--- src/rtl/bilinear_fetch4.sv ---
// bilinear_fetch4: fetches the 2x2 pixel neighbourhood at (req_x, req_y) from
// an 8-bit image memory with one-cycle read latency, one read per cycle.
//
// Optional feature macro: FETCH_EDGE_CLAMP_EN
//   defined   -> coordinates are clamped to the image, zero dimensions read as 1
//   undefined -> x0=x, x1=x+1, y0=y, y1=y+1 unclamped; addresses wrap
//
// Ports:
//   clk, rst_n            clock, synchronous active-low reset
//   req_valid/req_ready   request handshake (ready only when idle)
//   req_x, req_y          top-left source pixel coordinate
//   img_w, img_h          image dimensions in pixels
//   base_addr             address of pixel (0,0)
//   mem_raddr, mem_rdata  image memory read port (data one cycle after address)
//   out_valid/out_ready   quad handshake
//   p00, p01, p10, p11    pixels (x0,y0), (x1,y0), (x0,y1), (x1,y1)
//   busy                  fetch in progress (not idle)
module bilinear_fetch4 #(
  parameter int unsigned ADDR_W = 19,
  parameter int unsigned DIM_W  = 16
) (
  input  logic              clk,
  input  logic              rst_n,
  input  logic              req_valid,
  output logic              req_ready,
  input  logic [DIM_W-1:0]  req_x,
  input  logic [DIM_W-1:0]  req_y,
  input  logic [DIM_W-1:0]  img_w,
  input  logic [DIM_W-1:0]  img_h,
  input  logic [ADDR_W-1:0] base_addr,
  output logic [ADDR_W-1:0] mem_raddr,
  input  logic [7:0]        mem_rdata,
  output logic              out_valid,
  input  logic              out_ready,
  output logic [7:0]        p00,
  output logic [7:0]        p01,
  output logic [7:0]        p10,
  output logic [7:0]        p11,
  output logic              busy
);

  // One extra bit so x+1 / y+1 never wrap inside the coordinate domain.
  localparam int unsigned CW = DIM_W + 1;

  typedef enum logic [2:0] {StIdle, StA0, StA1, StA2, StA3, StCap, StOut} state_e;

  state_e state_q, state_d;

  logic [DIM_W-1:0]  x_q, y_q, w_q, h_q;
  logic [ADDR_W-1:0] base_q;
  logic [ADDR_W-1:0] raddr_hold_q;
  logic [7:0]        p00_q, p01_q, p10_q, p11_q;

  logic [CW-1:0]     w_eff, x0, x1, y0, y1, ax, ay;
  logic [ADDR_W-1:0] addr_calc;
  logic              accept;

  assign accept = (state_q == StIdle) && req_valid;

  // Neighbour coordinates from the latched request.
`ifdef FETCH_EDGE_CLAMP_EN
  logic [CW-1:0] h_eff;
  always_comb begin
    w_eff = (w_q == '0) ? CW'(1) : CW'(w_q);
    h_eff = (h_q == '0) ? CW'(1) : CW'(h_q);
    x0    = (CW'(x_q) > w_eff - CW'(1)) ? w_eff - CW'(1) : CW'(x_q);
    y0    = (CW'(y_q) > h_eff - CW'(1)) ? h_eff - CW'(1) : CW'(y_q);
    x1    = (x0 + CW'(1) > w_eff - CW'(1)) ? w_eff - CW'(1) : x0 + CW'(1);
    y1    = (y0 + CW'(1) > h_eff - CW'(1)) ? h_eff - CW'(1) : y0 + CW'(1);
  end
`else
  // Height only matters for clamping.
  logic unused_h;
  assign unused_h = ^h_q;
  always_comb begin
    w_eff = CW'(w_q);
    x0    = CW'(x_q);
    y0    = CW'(y_q);
    x1    = CW'(x_q) + CW'(1);
    y1    = CW'(y_q) + CW'(1);
  end
`endif

  // Pick the neighbour addressed in the current state.
  always_comb begin
    ax = x0;
    ay = y0;
    unique case (state_q)
      StA1:    begin ax = x1; ay = y0; end
      StA2:    begin ax = x0; ay = y1; end
      StA3:    begin ax = x1; ay = y1; end
      default: begin ax = x0; ay = y0; end
    endcase
  end

  // Only the low ADDR_W bits of each term survive the modulo, so truncate
  // operands first and let the arithmetic wrap naturally.
  assign addr_calc = base_q + ADDR_W'(ay) * ADDR_W'(w_eff) + ADDR_W'(ax);

  always_comb begin
    state_d = state_q;
    unique case (state_q)
      StIdle:  if (req_valid) state_d = StA0;
      StA0:    state_d = StA1;
      StA1:    state_d = StA2;
      StA2:    state_d = StA3;
      StA3:    state_d = StCap;
      StCap:   state_d = StOut;
      StOut:   if (out_ready) state_d = StIdle;
      default: state_d = StIdle;
    endcase
  end

  always_ff @(posedge clk) begin
    if (!rst_n) begin
      state_q      <= StIdle;
      x_q          <= '0;
      y_q          <= '0;
      w_q          <= '0;
      h_q          <= '0;
      base_q       <= '0;
      raddr_hold_q <= '0;
      p00_q        <= '0;
      p01_q        <= '0;
      p10_q        <= '0;
      p11_q        <= '0;
    end else begin
      state_q <= state_d;
      if (accept) begin
        x_q    <= req_x;
        y_q    <= req_y;
        w_q    <= img_w;
        h_q    <= img_h;
        base_q <= base_addr;
      end
      // Read data lags the address by one state.
      if (state_q == StA1)  p00_q <= mem_rdata;
      if (state_q == StA2)  p01_q <= mem_rdata;
      if (state_q == StA3)  p10_q <= mem_rdata;
      if (state_q == StCap) p11_q <= mem_rdata;
      // Last issued address is held outside A0..A3.
      if (state_q == StA3)  raddr_hold_q <= addr_calc;
    end
  end

  always_comb begin
    mem_raddr = raddr_hold_q;
    if (state_q inside {StA0, StA1, StA2, StA3}) mem_raddr = addr_calc;
  end

  assign req_ready = (state_q == StIdle);
  assign busy      = (state_q != StIdle);
  assign out_valid = (state_q == StOut);
  assign p00       = p00_q;
  assign p01       = p01_q;
  assign p10       = p10_q;
  assign p11       = p11_q;

endmodule

--- config.mk ---
export PLATFORM = asap7
export DESIGN_NAME = bilinear_fetch4
export DESIGN_NICKNAME = d
export VERILOG_FILES = /design/src/rtl/bilinear_fetch4.sv
export SDC_FILE = /design/constraint.sdc
export NUM_CORES = 1
export LEC_CHECK = 0
export BUFFER_PORTS_ARGS = -buffer_cell BUFx2_ASAP7_75t_R
export CAP_MARGIN = 0
export CORE_MARGIN = 0.75
export CORE_UTILIZATION = 52
export CORNER = BC
export CTS_BUF_LIST = BUFx2_ASAP7_75t_R BUFx4_ASAP7_75t_R BUFx8_ASAP7_75t_R
export DETAILED_ROUTE_END_ITERATION = 6
export PLACE_DENSITY = 0.74
export SYNTH_ARGS = -nofsm -noshare
export SYNTH_HDL_FRONTEND = slang
export SYNTH_SLANG_ARGS = --single-unit
--- constraint.sdc ---
# times in ps, capacitances in fF
create_clock -name clk -period 1060 [get_ports clk]
set_input_delay 0 -clock clk [delete_from_list [all_inputs] [get_ports clk]]
set_output_delay 0 -clock clk [all_outputs]
set_load 0.5 [all_outputs]
## After elaboration in Yosys (flattened, before gate mapping)

Cells that the tools add are included.

- Multiplexer cells: 6
- Reduce and logical (&&, ||, !) cells: 7
- Equal/unequal tests: 8
- $add $sub $neg: 4
- $mul: 1

Operators by type and width:

| cell | number |
|---|---|
| $add 16x1->17 const B | 2 |
| $mux 17 | 2 |
| $pmux 3 s7 | 1 |
| $add 19x17->19 | 1 |
| $add 19x19->19 | 1 |
| $mul 17x16->19 | 1 |
| $mux 19 | 1 |
| $eq 3x3->1 const B | 3 |
| $eq 3x2->1 const B | 2 |
| $mux 3 | 2 |
| $reduce_bool 4->1 | 1 |
| $reduce_or 2->1 | 2 |
| $eq 3x1->1 const B | 1 |
| $logic_not 3->1 | 1 |
| $reduce_bool 3->1 | 1 |
| $ne 2x1->1 const B | 1 |
| $ne 2x2->1 const B | 1 |
| $reduce_and 2->1 | 1 |
| $logic_and 1x1->1 | 1 |

- Register bits after elaboration: 121
- Output and inout port bits: 54
- Bits of input ports: 95
- Logic and storage cells: 36

## Depth between registers and ports, before layout

Gate-level depths: netlist (run 1).

- Depth in word-level cells: 7
- Gate-level depth with buffers: 34
- Mapped depth without buffers: 32

## Worst setup path after synthesis (run 1)

OpenSTA, ideal clock, no wires.

- Kind: reg2reg
- Start: register state_q[0]
- End: register raddr_hold_q[18]
- Data arrival time: 804.8 ps
- Slack: 240.2 ps
- Buffers on the path: 2
- Data required time: 1,045.0 ps
- Cell stages (with the launch flop): 32
- Library setup time: 15.0 ps
- Clock period less this slack: 819.8 ps
- Cell sequence: DFFHQNx1 -> BUFx6f -> INVx2 -> OR3x1 -> BUFx2 -> AO21x1 -> OR2x2 -> OR3x1 -> OR3x1 -> OR3x1 -> OR5x1 -> OR3x1 -> OR3x1 -> FAx1 -> INVx1 -> FAx1 -> FAx1 -> FAx1 -> FAx1 -> XNOR2x2 -> XNOR2x2 -> XNOR2x2 -> XNOR2x2 -> OR3x1 -> OA211x2 -> OR3x1 -> AND3x1 -> OA21x2 -> OA211x2 -> OAI21x1 -> AND3x1 -> OA21x2

- Word-level cells in the longest chain between the ends: 6
- Elaborated cells between the ends (all ways): 10
- Those cells by class: add/sub (2); mul (1); eq/ne (3); mux (2); reduce/logical (2)

RTL lines:

| element | line | RTL |
|---|---|---|
| start: declaration | 47 | `state_e state_q, state_d;` |
| start signal: assignment | 116 | `state_q <= StIdle;` |
| start signal: assignment | 128 | `state_q <= state_d;` |
| $eq 3x2->1 / $eq 3x3->1 (equally long branches) | 88, 142 |  |
| $reduce_or 2->1 (no source line) | n/a |  |
| $mux 17 | 88 | `unique case (state_q)` |
| $mul 17x16->19 | 98 | `assign addr_calc = base_q + ADDR_W'(ay) * ADDR_W'(w_eff) + ADDR_W'(ax);` |
| $add 19x19->19 | 98 |  |
| $add 19x17->19 | 98 |  |
| end signal: assignment | 142 | `if (state_q == StA3) raddr_hold_q <= addr_calc;` |
| end: declaration | 51 | `logic [ADDR_W-1:0] raddr_hold_q;` |

Parallel ways exist; a longest one is shown, timed or not.
A chain may end at the register's enable or synchronous reset.

## Final worst setup path (run 1)

- Start: register state_q[2]
- End: output port mem_raddr[18]

- Word-level cells in the longest chain between the ends: 7
- Elaborated cells between the ends (all ways): 13
- Those cells by class: add/sub (2); mul (1); eq/ne (4); mux (3); reduce/logical (3)

RTL lines:

| element | line | RTL |
|---|---|---|
| $eq 3x2->1 / $eq 3x3->1 (equally long branches) | 88, 148 |  |
| $reduce_or 2->1 (no source line) | n/a |  |
| $mux 17 | 88 |  |
| $mul 17x16->19 | 98 |  |
| $add 19x19->19 | 98 |  |
| $add 19x17->19 | 98 |  |
| $mux 19 (*) | 148 | `if (state_q inside {StA0, StA1, StA2, StA3}) mem_raddr = addr_calc;` |
| end: declaration | 31 | `output logic [ADDR_W-1:0] mem_raddr,` |

Mark *: on every way between the ends. The rest lies on a longest branch, timed or not.

==> results of run 1 <==
## registers in the layout, indices dropped and copies added (netlist names)
register / cells
w_q: 16
state_q: 3
base_q: 19
y_q: 16
p10: 8
p01: 8
p11: 8
p00: 8
raddr_hold_q: 19
x_q: 16
## cell usage in the layout, fill, tap and decap left out, types with 40 or more instances in the layout
master and n:
OR2x2 59, NOR2x1 147, OR3x1 40, BUFx2 446
XNOR2x2 68, DFFHQNx1 121, OA211x2 129, AO21x1 41
NAND2x1 105, XOR2x2 50, INVx1 252, FAx1 147
## routing by layer
metal / vias up / share of wire
M7: - / 0
M6: 0 / 0
M5: 0 / 0.024
M4: 128 / 0.12
M3: 999 / 0.52
M2: 7491 / 0.34
M1: 4887 / -
## cells by family (layout without fill, tap and decap cells)
kind of cell / Yosys count / after routing / synth area share
simple gates: 430 / 430 / 0.228
buf+inv: 338 / 736 / 0.104
flops: 121 / 121 / 0.208
compound gates: 227 / 227 / 0.154
fa+ha+maj: 169 / 169 / 0.194
xor+xnor: 118 / 118 / 0.112
## metrics by stage
step                      total power [mW]  worst slack, ps  area, um^2
final                                0.958             60.7         205
after CTS                            0.955             63.9         205
after detailed placement             0.762              130         177
after global routing                 0.989             33.5         205
after floorplan                      0.696              240         170
after global placement               0.757              138         177
## power by group through the flow
stage | registers, mW | logic, mW | clock network, mW
6_report | 0.221 | 0.568 | 0.169
5_1_grt | 0.222 | 0.593 | 0.174
4_1_cts | 0.221 | 0.566 | 0.169
3_5_place_dp | 0.226 | 0.535 | 0
3_3_place_gp | 0.226 | 0.531 | 0
2_1_floorplan | 0.210 | 0.486 | 0
## path summary, 6_finish.rpt
| check | endpoint | slack [ps] | depth (start not counted) |
|---|---|---|---|
| hold reg to reg | p10[5] | 52 | 2 |
| setup reg to reg | raddr_hold_q[18] | 136 | 29 |
| hold / removal | state_q[0] | 5 | 4 |
| setup / recovery | mem_raddr[18] | 61 | 30 |
## worst max-delay path: cells and delay by family, from the launching register on
kind,cells,cell delay (ps)
XOR/XNOR,4,98
buffers and inverters,3,44
flip-flops,1,86
AND/OR/NAND/NOR,13,372
AO/OA/AOI/OAI,5,126
adder cells (fa/ha/maj),5,202
## cell type report
cell class	instances	area, um^2
Clock buffer	17	2.90
Fill cell	1485	117
Inverter	255	11.3
Sequential cell	121	35.3
Timing Repair Buffer	449	32.8
Clock inverter	15	2.07
Multi-Input combinational cell	944	117
Tap cell	132	3.85
==> impl_metrics.py, run 1 <==
metrics = {
    "pwr": {
        "pwr_density_cell_nw_per_um2": 4680,
        "switching_share": 0.416,
        "p_clk_frac": 0.176,
        "p_int_uw": 560,
        "switchingPower_uw": 398,
        "ir_drop_mv": 1.64,
        "cellLeakagePower_nw": 138,
        "combPwrFrac": 0.593,
        "seqPwrFrac": 0.231,
    },
    "detailed_routing": {
        "ant_nets": 0,
        "m3WireLength_um": 2070,
        "vias": 13500,
        "drt-m2-wl_um": 1350,
        "drc": 0,
        "wl_m4_um": 481,
        "vias_per_cell": 6.99,
        "dr.pass1.iters": 4,
        "drt-wirelength-per-cell_um": 2.07,
        "drt_iter0_markers": 370,
        "wirelength_um": 4000,
    },
    "worst_setup_path": {
        "start_kind": "flip-flop",
        "cp_max_fo": 18,
        "r2r-start": "state_q[2]",
        "path_class": "reg2out",
        "worst_setup_path_end_kind": "output port",
        "cpPeakStageDelay_ps": 86,
        "crit_slowest_cell": "DFFHQNx1",
        "cp-startpoint": "state_q[2]",
        "required_ps": 1060,
        "path_common_cell": "OR3x1",
        "critPathArrivalTime_ps": 999,
    },
    "placed_design": {
        "place.port_buffers": 132,
        "dp.cells": 1587,
        "finalWeightedCongestion": 0.618,
        "post-dp-hpwl_um": 2710,
    },
    "timing": {
        "rsz0062_at_grt": "no",
        "finalCritPeriodShare": 0.943,
        "skew_ps": 5.64,
        "fmax_mhz": 1000,
        "period_minus_slack_ps": 999,
        "setup_viol": 0,
        "drv_slew": 0,
        "hold_ws_ps": 4.78,
        "finalHoldViolCount": 0,
        "tightest_slew_ps": 252,
        "slew_headroom": 0.211,
        "finalSetupTns_ps": 0,
    },
    "floorplanning": {
        "die_y_um": 19.6,
        "fp.dieW_um": 19.6,
        "boundaryPins": 149,
        "core.rowCount": 66,
        "die_area_um2": 382,
        "coreArea_um2": 321,
        "start_util": 0.527,
    },
    "clocking": {
        "clk_pin_slew_ps": 14,
        "cts_buffers": 17,
        "cts_tree": "done",
        "postCtsSetupRepairBufs": 0,
        "clk_latency_ps": 62,
        "htreeDepth": 4,
        "cts_sinks": 121,
        "clockBufferDepth": 2,
        "cts_hold_buf": 314,
        "cts-resized-gates": 0,
        "cts-root-buf": "BUFx4",
    },
    "global_route": {
        "m2_usage": 0.294,
        "m4_usage": 0.0304,
        "grt_max_degree": 104,
        "grt_usage": 0.129,
        "grt_first_pass_wirelength_um": 6370,
        "grt_overflow_total": 0,
        "top_usage_layer": "M2",
        "grt_pass1_vias": 12800,
        "use_m3": 0.275,
    },
    "logic_synthesis": {
        "synth_cells": 1403,
        "synth-seq-cells": 121,
        "synth_area_um2": 170,
        "synth_area_leader_cell": "DFFHQNx1",
        "syn_nets": 1645,
        "synthArstFlopShare": 0,
        "yosysSeqAreaShare": 0.208,
        "synth_common_cells": "INVx1, FAx1, NOR2x1",
        "synth_top_area_share": 0.208,
        "syn_avg_cell_area_um2": 0.121,
        "ys_warn_count": 1,
        "synth.most_common_cell": "INVx1",
        "synth_cell_types": 45,
        "synth_ff_type": "DFFHQNx1",
        "synth.area.top_cells": "DFFHQNx1, FAx1, OA211x2, NOR2x1, INVx1",
    },
    "final_layout": {
        "post-route-util": 0.637,
        "final_nets": 2030,
        "finalNonFillerCells": 1933,
        "area_delta_synth_final_pct": 20.8,
        "antennaDiodeCount": 0,
        "drive_gt1_frac": 0.484,
    },
    "hold_path": {
        "hold_start": "req_valid",
        "hold_path_class": "in2reg",
    },
    "run": {
        "max_cap_viol_count": 0,
    },
    "run_status": {
        "status": "completed",
    },
}
Note: power is estimated with default switching activity, not from simulation.
==> run 2, diff against run 1 <==
HOLD_SLACK_MARGIN = 5.0   (was unset)
==> run 2 against run 1 <==
  * Sequential cell count did not move
  * Global-route usage rose by 0.12 points
  * Routed wire length rose by 2.4%
  * Sequential power barely moved
  * Via count rose by 0.89%
  * Setup slack improved by 0.37 ps
  * Clock power barely moved
  * Critical path type unchanged
  * Critical path depth did not move
  * Power rose by 0.22%
  * Sequential share of layout area fell by 0.18 points
==> impl_metrics.py, run 2 (synthesis gave the netlist of run 1 again) <==
metrics = {
    "worst_setup_path": {
        "required_ps": 1060,
        "cp_num_buf_inv": 3,
        "cpPeakStageDelay_ps": 87,
        "crit_family": "simple AND/OR/NAND/NOR gates",
        "critPathArrivalTime_ps": 999,
        "path_class": "reg2out",
        "start_kind": "flip-flop",
        "crit_slowest_cell": "DFFHQNx1",
        "cp_max_fo": 18,
        "worst_setup_path_end_kind": "output port",
        "path_common_cell": "OR3x1",
    },
    "pwr": {
        "seqPwrFrac": 0.230,
        "combPwrFrac": 0.594,
        "ir_drop_mv": 1.72,
        "p_int_uw": 562,
        "switchingPower_uw": 398,
        "pwr_density_cell_nw_per_um2": 4640,
        "finalPower_uw": 960,
        "switching_share": 0.415,
        "cellLeakagePower_nw": 140,
        "p_clk_frac": 0.175,
    },
    "floorplanning": {
        "core.rowCount": 66,
        "die_area_um2": 382,
        "fp.dieW_um": 19.6,
        "start_util": 0.527,
        "boundaryPins": 149,
        "die_y_um": 19.6,
        "coreArea_um2": 321,
    },
    "clocking": {
        "cts_buffers": 17,
        "cts_sinks": 121,
        "htreeDepth": 4,
        "cts-root-buf": "BUFx4",
        "cts-resized-gates": 0,
        "clockBufferDepth": 2,
        "clk_pin_slew_ps": 16,
        "postCtsSetupRepairBufs": 0,
        "cts_hold_buf": 325,
        "clk_latency_ps": 61,
        "cts_tree": "done",
    },
    "timing": {
        "rsz0062_at_grt": "no",
        "finalSetupTns_ps": 0,
        "drv_slew": 0,
        "skew_ps": 5.09,
        "slew_headroom": 0.183,
        "setup_viol": 0,
        "worst_slack_ps": 61.1,
        "fmax_mhz": 1000,
        "period_minus_slack_ps": 999,
        "finalCritPeriodShare": 0.942,
        "tightest_slew_ps": 261,
        "finalHoldViolCount": 0,
    },
    "final_layout": {
        "stdcell_area_um2": 207,
        "finalNonFillerCells": 1963,
        "antennaDiodeCount": 0,
        "area_delta_synth_final_pct": 22.1,
        "layout_common_cells": "BUFx2, INVx1, NOR2x1, FAx1, OA211x2",
        "drive_gt1_frac": 0.492,
        "largestRegisters": "base_q: 19 flops, raddr_hold_q: 19 flops",
        "final_nets": 2060,
        "final_common_cell": "BUFx2",
    },
    "global_route": {
        "grt_max_degree": 104,
        "grt_usage": 0.130,
        "grt_first_pass_wirelength_um": 6410,
        "grt_pass1_vias": 12700,
        "grt_overflow_total": 0,
    },
    "detailed_routing": {
        "wirelength_um": 4100,
        "drc": 0,
        "drt-m2-wl_um": 1380,
        "drt-wirelength-per-cell_um": 2.09,
        "ant_nets": 0,
        "dr.pass1.iters": 4,
        "m3WireLength_um": 2130,
        "highest_layer": "M5",
        "drt_iter0_markers": 488,
        "vias": 13600,
        "vias_per_cell": 6.94,
        "wl_m4_um": 479,
    },
    "placed_design": {
        "place_ws_ps": 130,
        "finalWeightedCongestion": 0.618,
        "place.port_buffers": 132,
        "dp.cells": 1587,
        "place_area_um2": 177,
        "post-dp-hpwl_um": 2710,
    },
    "hold_path": {
        "hold_path_class": "in2reg",
    },
    "run_status": {
        "status": "completed",
    },
    "run": {
        "max_cap_viol_count": 0,
    },
}
[run 2: power by group through the flow]
stage | combinational [mW] | sequential (mW) | clock (mW)
finish | 0.571 | 0.221 | 0.168
global route | 0.596 | 0.222 | 0.175
CTS | 0.567 | 0.221 | 0.169
detailed placement | 0.535 | 0.226 | 0
global placement | 0.531 | 0.226 | 0
floorplan | 0.486 | 0.210 | 0
[run 2: final timing paths]
kind	cells past startpoint	end	slack (ps)	start
setup / recovery	30	mem_raddr[18]	61	state_q[2]
hold reg to reg	2	p10[4]	52	p10[4]
setup reg to reg	29	raddr_hold_q[18]	136	state_q[2]
hold / removal	5	raddr_hold_q[17]	7	rst_n
[run 2: metrics by stage]
step / hold WS (ps) / util
final: 7.12 / 0.644
after global routing: 5.72 / 0.644
after CTS: -5.79 / 0.639
after detailed placement: 22.5 / 0.550
after global placement: 22.4 / 0.550
after floorplan: 11.1 / -
[run 2: metal layers]
metal | global-route usage | vias up
M3 | 0.277 | 990
M2 | 0.298 | 7571
M7 | 0 | -
M1 | - | 4945
M4 | 0.0285 | 119
M6 | 0 | 0
M5 | 0.0246 | 0
[run 2: final cells by class]
class | instances | area [um^2]
clock buffer | 17 | 2.90
timing repair buffer | 479 | 35.0
multi-input combinational | 944 | 117
tap | 132 | 3.85
sequential | 121 | 35.3
inverter | 255 | 11.3
fill | 1481 | 114
clock inverter | 15 | 2.07
[run 2: worst reg2reg max path: cells and delay by family (launching register included)]
kind | cells | stage delay, ps
XOR/XNOR | 4 | 99
AO/OA/AOI/OAI | 6 | 139
buffers and inverters | 2 | 31
adder cells (fa/ha/maj) | 5 | 203
flip-flops | 1 | 87
AND/OR/NAND/NOR | 12 | 356
==> run 3, diff against run 2 <==
ABC_AREA = 1   (was unset)
==> run 3 against run 2 <==
  * Synthesized cell count is 3.8% higher
  * Clock skew decreased by 0.21 ps
  * Via count up 0.92%
  * Power increased by 50%
  * Critical path type unchanged
  * Largest cell class unchanged
==> impl_metrics.py, run 3 <==
metrics = {
    "clocking": {
        "clk_latency_ps": 61,
        "cts_sinks": 121,
        "clockBufferDepth": 2,
        "clk_pin_slew_ps": 15,
        "cts_tree": "done",
        "htreeDepth": 4,
        "cts_buffers": 17,
        "cts-root-buf": "BUFx4",
        "cts-resized-gates": 0,
    },
    "worst_setup_path": {
        "required_ps": 1060,
        "cpPeakStageDelay_ps": 71,
        "crit_slowest_cell": "DFFHQNx1",
        "path_class": "reg2out",
        "cp_max_fo": 11,
        "start_kind": "flip-flop",
        "worst_setup_path_end_kind": "output port",
        "critPathArrivalTime_ps": 975,
    },
    "final_layout": {
        "stdcell_area_um2": 213,
        "fill_cells": 1523,
        "antennaDiodeCount": 0,
        "final_common_cell": "BUFx2",
        "final_nets": 2142,
        "layout_common_cells": "BUFx2, INVx1, FAx1",
        "largestRegisters": "base_q: 19 flops, raddr_hold_q: 19 flops",
        "finalNonFillerCells": 2047,
        "drive_gt1_frac": 0.477,
        "area_delta_synth_final_pct": 23.1,
    },
    "timing": {
        "hold_ws_ps": 7.48,
        "tightest_slew_ps": 261,
        "slew_headroom": 0.183,
        "skew_ps": 4.88,
        "drv_slew": 0,
        "rsz0062_at_grt": "no",
        "setup_viol": 0,
        "worst_slack_ps": 85.2,
        "period_minus_slack_ps": 975,
        "finalSetupTns_ps": 0,
        "finalCritPeriodShare": 0.920,
        "finalHoldViolCount": 0,
        "fmax_mhz": 1030,
    },
    "pwr": {
        "ir_drop_mv": 2.80,
        "cellLeakagePower_nw": 145,
        "pwr_density_cell_nw_per_um2": 6770,
    },
    "logic_synthesis": {
        "synth_ff_type": "DFFHQNx1",
        "synth_comb_area_leader": "simple AND/OR/NAND/NOR gates",
        "synth_cell_types": 40,
        "synth.area.top_cells": "DFFHQNx1, FAx1, XOR2x2, INVx1, NAND2x1",
        "synth_compound_area_frac": 0.167,
        "synth_common_cells": "INVx1, FAx1, NAND2x1",
        "synth_area_leader_cell": "DFFHQNx1",
        "synthArstFlopShare": 0,
        "yosys.area_share.adder": 0.177,
        "synthSimpleGateAreaFrac": 0.238,
        "ys_warn_count": 1,
        "synth-seq-cells": 121,
        "syn_avg_cell_area_um2": 0.119,
        "synth_area_um2": 173,
        "synth.most_common_cell": "INVx1",
        "synth_cells": 1456,
        "synth_top_area_share": 0.204,
        "syn_nets": 1698,
        "yosysSeqAreaShare": 0.204,
        "synth-xor-area-share": 0.105,
    },
    "run_status": {
        "status": "completed",
    },
    "detailed_routing": {
        "drt-wirelength-per-cell_um": 1.99,
        "vias": 13800,
        "drt-m2-wl_um": 1380,
        "drc": 0,
        "ant_nets": 0,
        "vias_per_cell": 6.72,
        "dr.pass1.iters": 4,
        "m3WireLength_um": 2120,
        "wl_m4_um": 426,
        "drt_iter0_markers": 375,
        "wirelength_um": 4070,
    },
    "global_route": {
        "grt_max_degree": 71,
        "grt_usage": 0.129,
        "grt_first_pass_wirelength_um": 6440,
        "grt_pass1_vias": 13100,
        "grt_overflow_total": 0,
    },
    "hold_path": {
        "hold_path_class": "in2reg",
    },
    "floorplanning": {
        "die_area_um2": 389,
        "start_util": 0.525,
        "coreArea_um2": 329,
        "core.rowCount": 67,
        "die_y_um": 19.7,
        "boundaryPins": 149,
        "fp.dieW_um": 19.7,
    },
    "placed_design": {
        "dp.cells": 1655,
        "finalWeightedCongestion": 0.591,
        "place_area_um2": 181,
        "place.port_buffers": 132,
        "post-dp-hpwl_um": 2690,
        "place_ws_ps": 153,
    },
    "run": {
        "max_cap_viol_count": 0,
    },
}
[run 3: final timing paths]
| kind | start | end | slack [ps] | cells after the start |
|---|---|---|---|---|
| worst min register to register | raddr_hold_q[0] | raddr_hold_q[0] | 38 | 1 |
| worst max register to register | state_q[1] | raddr_hold_q[18] | 148 | 31 |
| worst max-delay path | state_q[1] | mem_raddr[18] | 85 | 32 |
| worst min-delay path | img_w[10] | w_q[10] | 7 | 6 |
[run 3: repair_timing]
item,in CTS,in global routing
setup buffers,0,0
hold buffers,338,22
endpoints found under the hold margin,103,22
[run 3: metrics by stage]
stage / util / power [mW]
floorplan: - / 1.12
global placement: 0.550 / 1.22
detailed placement: 0.550 / 1.23
CTS: 0.641 / 1.43
global route: 0.646 / 1.49
finish: 0.646 / 1.44
[run 3: power by group]
part | switching (mW) | internal [mW] | total (mW) | leakage [nW]
sequential | 0.0348 | 0.214 | 0.249 | 19.7
clock | 0.0870 | 0.0847 | 0.172 | 3.74
combinational | 0.532 | 0.486 | 1.02 | 122
[run 3: logic make-up after synthesis]
group                    count (synthesis)
XOR/XNOR                               113
adder cells (fa/ha/maj)                151
flip-flops                             121
AND/OR/NAND/NOR                        439
AO/OA/AOI/OAI                          263
buffers and inverters                  369
[run 3: layout make-up]
class                      instances  area, um^2  share of cell area
inverter                         297        13.1              0.0616
clock inverter                    14        2.20              0.0104
clock buffer                      18        3.08              0.0145
multi-input combinational        966         119               0.558
sequential                       121        35.3               0.166
timing repair buffer             497        36.3               0.171
tap                              134        3.91              0.0184
[run 3: metal layers]
layer,part of all wire,global-route usage,up-vias
M7,0,0,-
M6,0,0,0
M5,0.038,0.0366,0
M4,0.10,0.0224,165
M3,0.52,0.270,984
M2,0.34,0.299,7535
M1,-,-,5066
[run 3: critical path, delay by kind of cell (launching register included)]
kind / cells / cell delay (ps)
simple gates: 13 / 319
fa+ha+maj: 5 / 207
xor+xnor: 5 / 134
buf+inv: 6 / 121
flops: 1 / 71
compound gates: 3 / 51
